==> config.mk <==
export PLATFORM = asap7
export DESIGN_NAME = register_file
export DESIGN_NICKNAME = d
export VERILOG_FILES = /design/src/rtl/register_file_pkg.sv /design/src/rtl/register_file_read_port.sv /design/src/rtl/register_file.sv
export SDC_FILE = /design/constraint.sdc
export NUM_CORES = 2
export LEC_CHECK = 0
export BUFFER_PORTS_ARGS = -buffer_cell BUFx2_ASAP7_75t_R
export CELL_PAD_IN_SITES_DETAIL_PLACEMENT = 0
export CELL_PAD_IN_SITES_GLOBAL_PLACEMENT = 2
export CORE_MARGIN = 2
export CORE_UTILIZATION = 35
export CORNER = BC
export DETAILED_ROUTE_END_ITERATION = 7
export GPL_TIMING_DRIVEN = 1
export PLACE_DENSITY = 0.78
export SLEW_MARGIN = 15
export SYNTH_ARGS = -nofsm -noshare
export SYNTH_HDL_FRONTEND = slang
export SYNTH_SLANG_ARGS = --single-unit
==> constraint.sdc <==
# times in ps, capacitances in fF
create_clock -name r_clk -period 418 [get_ports r_clk]
set_input_delay 125.4 -clock r_clk [delete_from_list [all_inputs] [get_ports r_clk]]
set_output_delay 125.4 -clock r_clk [all_outputs]
set_load 1 [all_outputs]
==> src/rtl/register_file_pkg.sv <==
// register_file_pkg: shared widths and the hardwired-zero register address
package register_file_pkg;
    localparam int DWIDTH_DEF = 32;
    localparam int AWIDTH_DEF = 5;
    localparam int unsigned REG_ZERO = 0;
endpackage

==> src/rtl/register_file_read_port.sv <==
// regfile_read_port: combinational read mux with same-cycle write bypass
module regfile_read_port
    import register_file_pkg::*;
#(
    parameter int DWIDTH = DWIDTH_DEF,
    parameter int AWIDTH = AWIDTH_DEF
) (
    input  logic [AWIDTH-1:0] addr,
    input  logic [DWIDTH-1:0] row,
    input  logic              wr_en,
    input  logic [AWIDTH-1:0] wr_addr,
    input  logic [DWIDTH-1:0] wr_data,
    output logic [DWIDTH-1:0] data
);
    logic is_zero;
    logic hit;
    assign is_zero = addr == AWIDTH'(REG_ZERO);
    assign hit     = wr_en && !is_zero && wr_addr == addr;
    assign data    = hit ? wr_data : is_zero ? '0 : row;
endmodule

==> src/rtl/register_file.sv <==
// register_file: 2**AWIDTH x DWIDTH MIPS register file, $zero hardwired, write-to-read bypass
module register_file
    import register_file_pkg::*;
#(
    parameter int DWIDTH = DWIDTH_DEF,
    parameter int AWIDTH = AWIDTH_DEF
) (
    input  logic              r_clk,
    input  logic              r_rst,
    input  logic              r_wr_en,
    input  logic [AWIDTH-1:0] r_addr_in,
    input  logic [DWIDTH-1:0] r_data_in,
    input  logic [AWIDTH-1:0] r_addr_out1,
    output logic [DWIDTH-1:0] r_data_out1,
    input  logic [AWIDTH-1:0] r_addr_out2,
    output logic [DWIDTH-1:0] r_data_out2
);
    logic [DWIDTH-1:0] mem_q [2**AWIDTH];
    logic              wr_act;
    // gating with r_rst keeps the bypass from leaking data while held in reset
    assign wr_act = r_wr_en && r_rst;
    always_ff @(posedge r_clk or negedge r_rst) begin
        if (!r_rst)
            mem_q <= '{default: '0};
        else if (r_wr_en && r_addr_in != AWIDTH'(REG_ZERO))
            mem_q[r_addr_in] <= r_data_in;
    end
    regfile_read_port #(.DWIDTH(DWIDTH), .AWIDTH(AWIDTH)) u_rd1 (
        .addr    (r_addr_out1),
        .row     (mem_q[r_addr_out1]),
        .wr_en   (wr_act),
        .wr_addr (r_addr_in),
        .wr_data (r_data_in),
        .data    (r_data_out1)
    );
    regfile_read_port #(.DWIDTH(DWIDTH), .AWIDTH(AWIDTH)) u_rd2 (
        .addr    (r_addr_out2),
        .row     (mem_q[r_addr_out2]),
        .wr_en   (wr_act),
        .wr_addr (r_addr_in),
        .wr_data (r_data_in),
        .data    (r_data_out2)
    );
endmodule

==> asap7_excerpts/config.mk <==
# From asap7/config.mk (excerpt)
# A value set with ?= is a default, which the design's own settings replace.
export DONT_USE_CELLS          = *x1p*_ASAP7* *xp*_ASAP7*
export DONT_USE_CELLS          += SDF* ICG*
export PLACE_DENSITY ?= 0.60
export MIN_ROUTING_LAYER       ?= M2
export MIN_CLK_ROUTING_LAYER   ?= M4
export MAX_ROUTING_LAYER       ?= M7
==> asap7_excerpts/tech.lef <==
# From asap7/lef/asap7_tech_1x_201209.lef (excerpt)
LAYER M2
  TYPE ROUTING ;
  DIRECTION HORIZONTAL ;
  WIDTH 0.018 ;
  PITCH 0.045 0.036 ;
END M2
LAYER M3
  TYPE ROUTING ;
  DIRECTION VERTICAL ;
  PITCH 0.036 ;
  WIDTH 0.018 ;
END M3
LAYER M4
  TYPE ROUTING ;
  DIRECTION HORIZONTAL ;
  PITCH 0.048 ;
  WIDTH 0.024 ;
END M4
LAYER M5
  TYPE ROUTING ;
  DIRECTION VERTICAL ;
  PITCH 0.048 ;
  WIDTH 0.024 ;
END M5
LAYER M6
  TYPE ROUTING ;
  DIRECTION HORIZONTAL ;
  PITCH 0.064 ;
  WIDTH 0.032 ;
END M6
LAYER M7
  TYPE ROUTING ;
  DIRECTION VERTICAL ;
  PITCH 0.064 ;
  WIDTH 0.032 ;
  TYPE ROUTING ;
  DIRECTION VERTICAL ;
END M7
# From asap7/lef/asap7sc7p5t_28_R_1x_220121a.lef (excerpt)
SITE asap7sc7p5t
  CLASS CORE ;
  SIZE 0.054 BY 0.270 ;
END asap7sc7p5t
==> asap7_excerpts/setRC.tcl <==
# From asap7/setRC.tcl (excerpt)
# Resistance in kohm and capacitance in fF, per um of wire. Final timing uses extracted values instead.
set_layer_rc -layer M2 -resistance 4.62311E-02 -capacitance 1.84542E-01
set_layer_rc -layer M3 -resistance 3.63251E-02 -capacitance 1.53955E-01
set_layer_rc -layer M4 -resistance 2.03083E-02 -capacitance 1.89434E-01
set_layer_rc -layer M5 -resistance 1.93005E-02 -capacitance 1.71593E-01
set_layer_rc -layer M6 -resistance 1.18619E-02 -capacitance 1.76146E-01
set_layer_rc -layer M7 -resistance 1.25311E-02 -capacitance 1.47030E-01
set_wire_rc -signal -resistance 3.23151E-02 -capacitance 1.73323E-01
set_wire_rc -clock -resistance 5.13971E-02 -capacitance 1.44549E-01
==> asap7_excerpts/cells.lib <==
/* An excerpt, not the whole library; the values are those that the flow read. Cells: for some kinds
   of gate, the type with the most total area after synthesis. It also covers part of the worst
   setup path after layout. Some of that path's arcs have their delay table, in full. Where several
   tables fit an arc's edges, the slowest sets its delay; tables that set no delay on this path are
   left out. Units and nominal conditions, the same in each file, are given once. Everything else is
   left out. */
/* asap7/lib/NLDM/asap7sc7p5t_AO_RVT_FF_nldm_211120.lib.gz */
library (asap7sc7p5t_AO_RVT_FF_nldm_211120) {
  delay_model : table_lookup;
  capacitive_load_unit (1,ff);
  leakage_power_unit : "1pW";
  time_unit : "1ps";
  voltage_unit : "1V";
  input_threshold_pct_fall : 50;
  input_threshold_pct_rise : 50;
  nom_temperature : 0;
  nom_voltage : 0.77;
  output_threshold_pct_fall : 50;
  output_threshold_pct_rise : 50;
  slew_lower_threshold_pct_fall : 10;
  slew_lower_threshold_pct_rise : 10;
  slew_upper_threshold_pct_fall : 90;
  slew_upper_threshold_pct_rise : 90;
  operating_conditions (PVT_0P77V_0C) {
    process : 1;
    temperature : 0;
    voltage : 0.77;
  }
  lu_table_template (delay_template_7x7_x1) {
    variable_1 : input_net_transition;
    variable_2 : total_output_net_capacitance;
  }
  cell (AO21x1_ASAP7_75t_R) {
    area : 0.08748;
    leakage_power () {
      value : 82.0151;
    }
    pin (Y) {
      direction : output;
      function : "(A1 * A2) + (B)";
      max_capacitance : 46.08;
    }
    pin (A1) {
      direction : input;
      capacitance : 0.620008;
      rise_capacitance : 0.620008;
      fall_capacitance : 0.611597;
    }
    pin (A2) {
      direction : input;
      capacitance : 0.634173;
      rise_capacitance : 0.634173;
      fall_capacitance : 0.634001;
    }
    pin (B) {
      direction : input;
      capacitance : 0.634463;
      rise_capacitance : 0.626818;
      fall_capacitance : 0.634463;
    }
  }
  cell (AO32x1_ASAP7_75t_R) {
    area : 0.11664;
    pin (Y) {
      direction : output;
      function : "(A1 * A2 * A3) + (B1 * B2)";
      max_capacitance : 46.08;
      timing () {
        related_pin : "A2";
        timing_sense : positive_unate;
        timing_type : combinational;
        when : "(A1 * A3 * B1 * !B2)";
        cell_fall (delay_template_7x7_x1) {
          index_1 ("5, 10, 20, 40, 80, 160, 320");
          index_2 ("0.72, 1.44, 2.88, 5.76, 11.52, 23.04, 46.08");
          values ( \
            "20.2424, 22.6815, 26.7646, 33.937, 47.5097, 74.217, 127.483", \
            "21.3967, 23.839, 27.9285, 35.1319, 48.7043, 75.415, 128.674", \
            "23.6934, 26.1286, 30.1894, 37.3923, 50.9531, 77.6618, 130.921", \
            "27.67, 30.1385, 34.2871, 41.5321, 55.1394, 81.8479, 135.121", \
            "33.7768, 36.3974, 40.6755, 48.0436, 61.6876, 88.4024, 141.656", \
            "43.0554, 45.8891, 50.3914, 57.974, 71.7443, 98.5528, 151.879", \
            "57.7046, 60.8854, 65.8004, 73.7967, 87.7961, 114.636, 167.954" \
          );
        }
      }
    }
    pin (A1) {
      direction : input;
      capacitance : 0.555933;
      rise_capacitance : 0.551033;
      fall_capacitance : 0.555933;
    }
    pin (A2) {
      direction : input;
      capacitance : 0.469737;
      rise_capacitance : 0.469737;
      fall_capacitance : 0.466388;
    }
    pin (A3) {
      direction : input;
      capacitance : 0.517448;
      rise_capacitance : 0.517448;
      fall_capacitance : 0.513832;
    }
    pin (B1) {
      direction : input;
      capacitance : 0.485909;
      rise_capacitance : 0.485159;
      fall_capacitance : 0.485909;
    }
    pin (B2) {
      direction : input;
      capacitance : 0.443089;
      rise_capacitance : 0.443089;
      fall_capacitance : 0.437955;
    }
  }
}
/* asap7/lib/NLDM/asap7sc7p5t_INVBUF_RVT_FF_nldm_220122.lib.gz */
library (asap7sc7p5t_INVBUF_RVT_FF_nldm_211120) {
  lu_table_template (delay_template_7x7_x1) {
    variable_1 : input_net_transition;
    variable_2 : total_output_net_capacitance;
  }
  cell (BUFx6f_ASAP7_75t_R) {
    area : 0.1458;
    pin (Y) {
      direction : output;
      function : "A";
      max_capacitance : 184.32;
      timing () {
        related_pin : "A";
        timing_sense : positive_unate;
        timing_type : combinational;
        cell_fall (delay_template_7x7_x1) {
          index_1 ("5, 10, 20, 40, 80, 160, 320");
          index_2 ("2.88, 5.76, 11.52, 23.04, 46.08, 92.16, 184.32");
          values ( \
            "11.6621, 13.293, 16.0337, 20.8956, 30.1405, 48.369, 84.7359", \
            "13.3651, 14.9841, 17.745, 22.5971, 31.841, 50.0699, 86.4332", \
            "16.4406, 18.0847, 20.795, 25.6444, 34.9128, 53.1437, 89.5148", \
            "20.8547, 22.59, 25.426, 30.38, 39.6808, 57.9089, 94.2168", \
            "27.0463, 28.9333, 31.9833, 37.1106, 46.4456, 64.7215, 101.006", \
            "35.7222, 37.8226, 41.1084, 46.4533, 55.8543, 74.0139, 110.301", \
            "48.2373, 50.5824, 54.2681, 60.1279, 69.7688, 87.9994, 124.265" \
          );
        }
      }
    }
    pin (A) {
      direction : input;
      capacitance : 1.33316;
      rise_capacitance : 1.33316;
      fall_capacitance : 1.32962;
    }
  }
}
/* asap7/lib/NLDM/asap7sc7p5t_OA_RVT_FF_nldm_211120.lib.gz */
library (asap7sc7p5t_OA_RVT_FF_nldm_211120) {
  lu_table_template (delay_template_7x7_x1) {
    variable_1 : input_net_transition;
    variable_2 : total_output_net_capacitance;
  }
  cell (OA211x2_ASAP7_75t_R) {
    area : 0.11664;
    leakage_power () {
      value : 109.87;
    }
    pin (Y) {
      direction : output;
      function : "(A1 * B * C) + (A2 * B * C)";
      max_capacitance : 92.16;
      timing () {
        related_pin : "B";
        timing_sense : positive_unate;
        timing_type : combinational;
        when : "(A1 * A2 * C)";
        cell_fall (delay_template_7x7_x1) {
          index_1 ("5, 10, 20, 40, 80, 160, 320");
          index_2 ("1.44, 2.88, 5.76, 11.52, 23.04, 46.08, 92.16");
          values ( \
            "25.5709, 28.4498, 33.0229, 40.6906, 54.6497, 81.6411, 135.344", \
            "27.1545, 30.0301, 34.6137, 42.2793, 56.2518, 83.2508, 136.919", \
            "30.2822, 33.1619, 37.7473, 45.4664, 59.4371, 86.4662, 140.152", \
            "37.2423, 40.0897, 44.6696, 52.339, 66.1468, 93.1346, 146.809", \
            "48.6831, 51.7503, 56.5542, 64.3494, 78.3568, 105.297, 158.872", \
            "65.2794, 68.6959, 73.9071, 82.1731, 96.3258, 123.216, 176.919", \
            "90.0987, 93.9446, 99.7867, 108.586, 123.282, 150.49, 204.032" \
          );
        }
      }
    }
    pin (A1) {
      direction : input;
      capacitance : 0.541166;
      rise_capacitance : 0.536639;
      fall_capacitance : 0.541166;
    }
    pin (A2) {
      direction : input;
      capacitance : 0.570419;
      rise_capacitance : 0.570067;
      fall_capacitance : 0.570419;
    }
    pin (B) {
      direction : input;
      capacitance : 0.437017;
      rise_capacitance : 0.437017;
      fall_capacitance : 0.430291;
    }
    pin (C) {
      direction : input;
      capacitance : 0.447261;
      rise_capacitance : 0.447261;
      fall_capacitance : 0.439142;
    }
  }
}
/* asap7/lib/NLDM/asap7sc7p5t_SIMPLE_RVT_FF_nldm_211120.lib.gz */
library (asap7sc7p5t_SIMPLE_RVT_FF_nldm_250407) {
  cell (NOR2x1_ASAP7_75t_R) {
    area : 0.08748;
    cell_leakage_power : 45.8729;
    leakage_power () {
      value : 45.8729;
    }
    pin (Y) {
      direction : output;
      function : "(!A * !B)";
      max_capacitance : 46.08;
    }
    pin (A) {
      direction : input;
      capacitance : 1.08944;
      rise_capacitance : 1.05275;
      fall_capacitance : 1.08944;
    }
    pin (B) {
      direction : input;
      capacitance : 1.10419;
      rise_capacitance : 1.10419;
      fall_capacitance : 1.10223;
    }
  }
}
/* asap7/lib/NLDM/asap7sc7p5t_SEQ_RVT_FF_nldm_220123.lib */
library (asap7sc7p5t_SEQ_RVT_FF_nldm_220123) {
  cell (DFFASRHQNx1_ASAP7_75t_R) {
    area : 0.37908;
    leakage_power () {
      value : 190.671;
    }
    pin (QN) {
      direction : output;
      function : "IQN";
      max_capacitance : 46.08;
    }
    pin (CLK) {
      direction : input;
      capacitance : 0.503152;
      rise_capacitance : 0.503152;
      fall_capacitance : 0.502958;
    }
    pin (D) {
      direction : input;
      capacitance : 0.623429;
      rise_capacitance : 0.623429;
      fall_capacitance : 0.620511;
    }
    pin (RESETN) {
      direction : input;
      capacitance : 0.802909;
      rise_capacitance : 0.802909;
      fall_capacitance : 0.800303;
    }
    pin (SETN) {
      direction : input;
      capacitance : 1.16446;
      rise_capacitance : 1.16211;
      fall_capacitance : 1.16446;
    }
    ff (IQN,IQNN) {
      clear : "!SETN";
      clocked_on : "CLK";
      next_state : "!D";
      preset : "!RESETN";
    }
  }
}
# Word level (Yosys, flattened, before mapping)
# Cells that the tools add are included.
[op_classes]
magnitude_cmp = 4
n_eq_ne = 2
mux = 13
bitwise_logic = 3
reduce_logical = 12
[ops]
columns = ["operator", "n"]
rows = [
  ["1024-bit bitwise mux", 1],
  ["32-bit binary-select mux with 5-bit select", 2],
  ["32-bit 2-to-1 mux", 9],
  ["32-bit demux with 5-bit select", 1],
  ["6-bit greater-or-equal comparator, second input constant", 3],
  ["5-bit NOT with 6-bit output", 3],
  ["5-bit == test", 2],
  ["5-bit zero test", 2],
  ["1-bit logical AND", 7],
  ["6-bit by 1-bit less-than comparator with 1-bit output, second input constant", 1],
  ["5-bit nonzero test", 1],
  ["1-bit zero test", 2],
]
[word_totals]
reg_bits = 1024
in_bits = 50

# Depth between registers and ports, before layout
[logic_depth]
depth_word = 6
mapped_depth = 9

# Cells and area by module
# A second synthesis with hierarchy kept.
[hier_totals]
cells_unflattened = 7136
area_unflattened_um2 = 946.257
[modules_own_cells]
columns = ["mod", "n_inst", "cells_per_inst", "area_per_inst_um2"]
rows = [
  ["register_file", 1, 6894, 921.558],
  ["regfile_read_port", 2, 121, 12.349],
]

# Worst setup path before layout
# Ideal clock, no wire load.
[synth_timing]
path_type = "input-to-output"
start = "in r_addr_out2[1]"
end = "out r_data_out2[16]"
arrival_ps = 293.0
required_ps = 292.6
setup_slack_ps = -0.4
cell_stages = 9
path_buffers = 3
cell_sequence = "BUFx3 INVx3 BUFx3 BUFx2 NAND2x1 OA211x2 OA21x2 AO32x1 AO32x1"
[synth_between]
elab_chain_len = 6
word_cells_on_any_way = 11
classes_between = "eq/ne: 1; mux: 5; bitwise: 1; reduce/logical: 4"
[synth_rtl]
columns = ["item", "line_no", "rtl"]
rows = [
  ["start: declaration", "register_file.sv:15", "input logic [AWIDTH-1:0] r_addr_out2,"],
  ["5-bit NOT with 6-bit output (implied by the code)", "register_file.sv:38", ".row (mem_q[r_addr_out2]),"],
  ["32-bit binary-select mux with 5-bit select", "register_file.sv:38", ""],
  ["32-bit 2-to-1 mux (implied by the code) (2 in series)", "register_file.sv:38", ""],
  ["32-bit 2-to-1 mux", "register_file_read_port.sv:19", "assign data = hit ? wr_data : is_zero ? '0 : row;"],
  ["32-bit 2-to-1 mux *", "register_file_read_port.sv:19", ""],
  ["end: declaration", "register_file.sv:16", "output logic [DWIDTH-1:0] r_data_out2"],
]
# Mark *: on every way between the ends. The rest lies on a longest branch, timed or not. The select of a mux whose other input is x is not followed.

# Worst setup path in the final report
[layout_timing]
start = "in r_addr_out2[0]"
end = "out r_data_out2[25]"
# The elaborated chain is that of the path after synthesis.

# Use of the excerpt's cells after synthesis
[synth_cells_by_type]
columns = ["lib_cell", "n", "total_area_um2"]
rows = [
  ["DFFASRHQNx1", 992, 376.047],
  ["AO21x1", 1368, 119.673],
  ["NOR2x1", 1023, 89.492],
  ["OA211x2", 644, 75.116],
  ["AO32x1", 90, 10.498],
  ["BUFx6f", 10, 1.458],
  ["types not in the excerpt (33)", 2818, 236.823],
  ["all cells", 6945, 909.107],
]

# Slew, load and delay along the final worst setup path
# With extracted wires. A load is pins plus wire; the timer also models wire resistance, so a delay can differ from the table's value at that load.
[layout_launch]
path_type = "input-to-output"
port_arrival_ps = 125.4
[layout_path_arcs]
columns = ["lib_cell", "pins", "edge_in_out", "wire_delay_in_ps", "in_slew_ps", "output_load_fF", "arc_delay_ps"]
rows = [
  ["BUFx12f", "A -> Y", "fall -> fall", 0.6, 2.0, 20.80, 11.0],
  ["BUFx12f", "A -> Y", "fall -> fall", 15.3, 49.8, 15.32, 22.5],
  ["BUFx6f", "A -> Y", "fall -> fall", 8.1, 29.3, 2.96, 18.4],
  ["BUFx12f", "A -> Y", "fall -> fall", 0.4, 6.9, 12.85, 13.8],
  ["OA211x2", "B -> Y", "fall -> fall", 3.4, 14.9, 0.64, 27.1],
  ["OR3x1", "B -> Y", "fall -> fall", 0.0, 9.1, 0.59, 19.6],
  ["OA211x2", "B -> Y", "fall -> fall", 0.0, 7.9, 0.59, 24.8],
  ["AO221x1", "C -> Y", "fall -> fall", 0.0, 9.8, 0.96, 22.9],
  ["AO32x1", "A2 -> Y", "fall -> fall", 0.1, 10.4, 3.56, 29.1],
  ["BUFx3", "A -> Y", "fall -> fall", 1.5, 24.2, 1.24, 17.6],
]
[layout_capture]
arrival_ps = 362.0
required_ps = 292.6
setup_slack_ps = -69.4

==> results_dict.tcl <==
set metrics [dict create \
    grt_pass1_wl_um 44600 \
    arrival_ps 362 \
    setup_viol 64 \
    drc 0 \
    viasPerCell 8.62 \
    synthAdderAreaFrac 0 \
    firstDrtPassIters 5 \
    max_slew_margin 0.0704 \
    utilization 0.415 \
    ys_seq_area_frac 0.414 \
    synth_cells 6945 \
    ys_warn_count 1 \
    worstPathCellList "BUFx12f -> BUFx12f -> BUFx6f -> BUFx12f -> OA211x2 -> OR3x1 -> OA211x2 -> AO221x1 -> AO32x1 -> BUFx3" \
    slowest_delay_ps 29 \
    maxCapViolations 0 \
    violations "negative setup slack" \
    worstMarginPinSlew_ps 297 \
    cp-startpoint "r_addr_out2[0]" \
    h-tree-depth 2 \
    power.total_mw 13.1 \
    async_flop_share 1.00 \
    drt-total-wl_um 33300 \
    pwr_density_cell_nw_per_um2 12200 \
    syn_area_um2 909 \
    endpoint "r_data_out2[25]" \
    r2r-start "mem_q[803]$_DFFE_PN0P_" \
    rsz0062_at_grt "yes" \
    top_regs "mem_q x992" \
    cts_tree "built" \
    regMostFlops "mem_q" \
    route.m3.wl_um 16500 \
    wl_m2_um 11700 \
    root_buffer "BUFx16f" \
    cts_sinks 992 \
    r2r_end "mem_q[803]$_DFFE_PN0P_" \
    required_ps 293 \
    reg2reg_depth 2 \
    grt_usage 0.124 \
    multi_input_area_um2 461 \
    ant_nets 0 \
    period_share 1.17 \
    seq_area_um2 376 \
    placedCellCount 8575 \
    dp_hpwl_um 22100 \
    hold_path.class "register to register" \
    grt_pass1_vias 61700 \
    drive_above_1_share 0.265 \
    fillers 12600 \
    synth_comb_area_leader "compound AO/OA/AOI/OAI gates" \
    synth_simple_gate_area_frac 0.222 \
    diodes 0 \
    cts_buffers 54 \
    wire_per_inst_um 3.76 \
    stdcell_count 8860 \
    clock_path_buffers 3 \
    die_w_um 55.0 \
    synth_ff_type "DFFASRHQNx1" \
    r2r_slack_ps 323 \
    leakagePower_nw 582 \
    fin_hold_ws_ps 53.0 \
    cp_max_fo 8 \
    largest_reg_flops 992 \
    synth-xor-area-share 0.00107 \
    hold_viol 0 \
    dieArea_um2 3020 \
    timing.critical_path.mode_cell "BUFx12f" \
    m4_length_um 4000 \
    synth_cell_types 39 \
    nets 8305 \
    cp.depth 10 \
    final_cell_area_um2 1070 \
    syn2layout_area_growth_pct 17.9 \
    fin_tns_setup_ps -3610 \
    pre_cts_ws_ps -77.9 \
    skew_ps 0 \
    status "finished, violations left" \
    place_area_um2 997 \
    path_class "input port to output port" \
    synth.avg_cell_area_um2 0.131 \
    drtIter0Drc 2142 \
    path_buf_inv 5 \
    start_kind "input port" \
    fmax_ghz 2.05 \
    insertion_delay_ps 80 \
    grt_max_degree 98 \
    num_io_pins 114 \
    vdd_ir_drop_max_mv 6.62 \
    slew_viol_final 0 \
    start_util 0.352 \
    fin_ws_ps -69.4 \
    cpMaxStageDelayCell "AO32x1" \
    vias 76400 \
    num_rows 188 \
    synth_compound_area_frac 0.281 \
    die-height_um 55.0 \
    gp_congestion 0.610 \
    path_clk_slew_ps 13 \
    period_needed_ps 487 \
    end_kind "output port" \
    port_buffers 113 \
    core-area_um2 2580 \
    globalRouteOverflowTotal 0 \
    cpLargestDelayFamily "compound AO/OA/AOI/OAI gates" \
    yosys_register_bits 992 \
]
[worst min path at each step]
stage / from / to / slack, ps / depth (start not counted)
4_1_cts: r_data_in[5] / mem_q[69]$_DFFE_PN0P_ / 47 / 2
2_1_floorplan: mem_q[160]$_DFFE_PN0P_ / mem_q[160]$_DFFE_PN0P_ / 51 / 2
5_1_grt: mem_q[756]$_DFFE_PN0P_ / mem_q[756]$_DFFE_PN0P_ / 54 / 2
3_3_place_gp: mem_q[925]$_DFFE_PN0P_ / mem_q[925]$_DFFE_PN0P_ / 52 / 2
6_report: mem_q[765]$_DFFE_PN0P_ / mem_q[765]$_DFFE_PN0P_ / 53 / 2
3_5_place_dp: mem_q[765]$_DFFE_PN0P_ / mem_q[765]$_DFFE_PN0P_ / 52 / 2
[power by group]
part	internal, mW	total, mW	switching (mW)
registers	4.47	5.46	0.988
clock network	2.04	3.39	1.35
logic	2.37	4.20	1.84
total	8.88	13.1	4.17
[timing repair]
item,CTS,global route
endpoints found under the setup margin,64,64
resized for setup,407,138
hold buffers,0,0
gates cloned,35,24
pin swaps,136,132
setup buffers,86,56
[cell usage after synthesis (all sizes together), types with 6 or more instances]
master        n  area [um2]
AND2        308        27.0
AND3         43        3.76
AO21       1368         120
AO221        66        9.62
AO32         90        10.5
AOI211       19        3.32
AOI22        75        10.9
AOI221       43        8.78
BUF         707        53.1
DFFASRHQN   992         376
INV         484        21.3
NAND2       643        56.2
NOR2       1025        89.8
OA21         90        9.19
OA211       644        75.1
OA33          6       0.875
OAI21        52        6.07
OR2          34        2.97
OR3         155        13.6
OR4          69        7.04
OR5           8       0.933
[worst min-delay path, stage by stage (launching register included)]
cell,delay (ps)
DFFASRHQNx1,42
NOR2x1,10
AO21x1,13
[layout by cell type, fill, tap and decap left out, drive strengths merged, types with 4 or more instances in the layout]
master / count
AND2: 311
AND3: 43
AND4: 5
AO21: 1368
AO221: 66
AO32: 90
AOI21: 4
AOI211: 19
AOI22: 75
AOI221: 43
BUF: 1046
DFFASRHQN: 992
INV: 500
NAND2: 643
NOR2: 1025
OA21: 90
OA211: 644
OA222: 4
OA33: 6
OAI21: 52
OR2: 34
OR3: 155
OR4: 69
OR5: 8
TIEHI: 992
XNOR2: 5
[cells by family after synthesis]
| group | Yosys count |
|---|---|
| AO/OA/AOI/OAI | 2464 |
| XOR/XNOR | 6 |
| buffers and inverters | 1191 |
| flip-flops | 992 |
| other | 1 |
| AND/OR/NAND/NOR | 2291 |
[routing by layer]
layer / track usage / vias up / share of wire
M1: - / 25300 / -
M2: 0.285 / 44500 / 0.35
M3: 0.260 / 5931 / 0.50
M4: 0.0337 / 560 / 0.12
M5: 0.0232 / 26 / 0.031
M6: 0.00117 / 13 / 0.0019
M7: 0.000364 / - / 0.00078
[layout make-up]
type / instances / share of cell area
timing repair buffer: 965 / 0.115
sequential: 992 / 0.351
tap: 566 / 0.0154
timing repair inverter: 2 / 0.000190
clock buffer: 81 / 0.0264
clock inverter: 14 / 0.00103
multi-input combinational: 4764 / 0.430
inverter: 484 / 0.0203
tie: 992 / 0.0405
No activity file was read; power rests on OpenSTA's default activity.
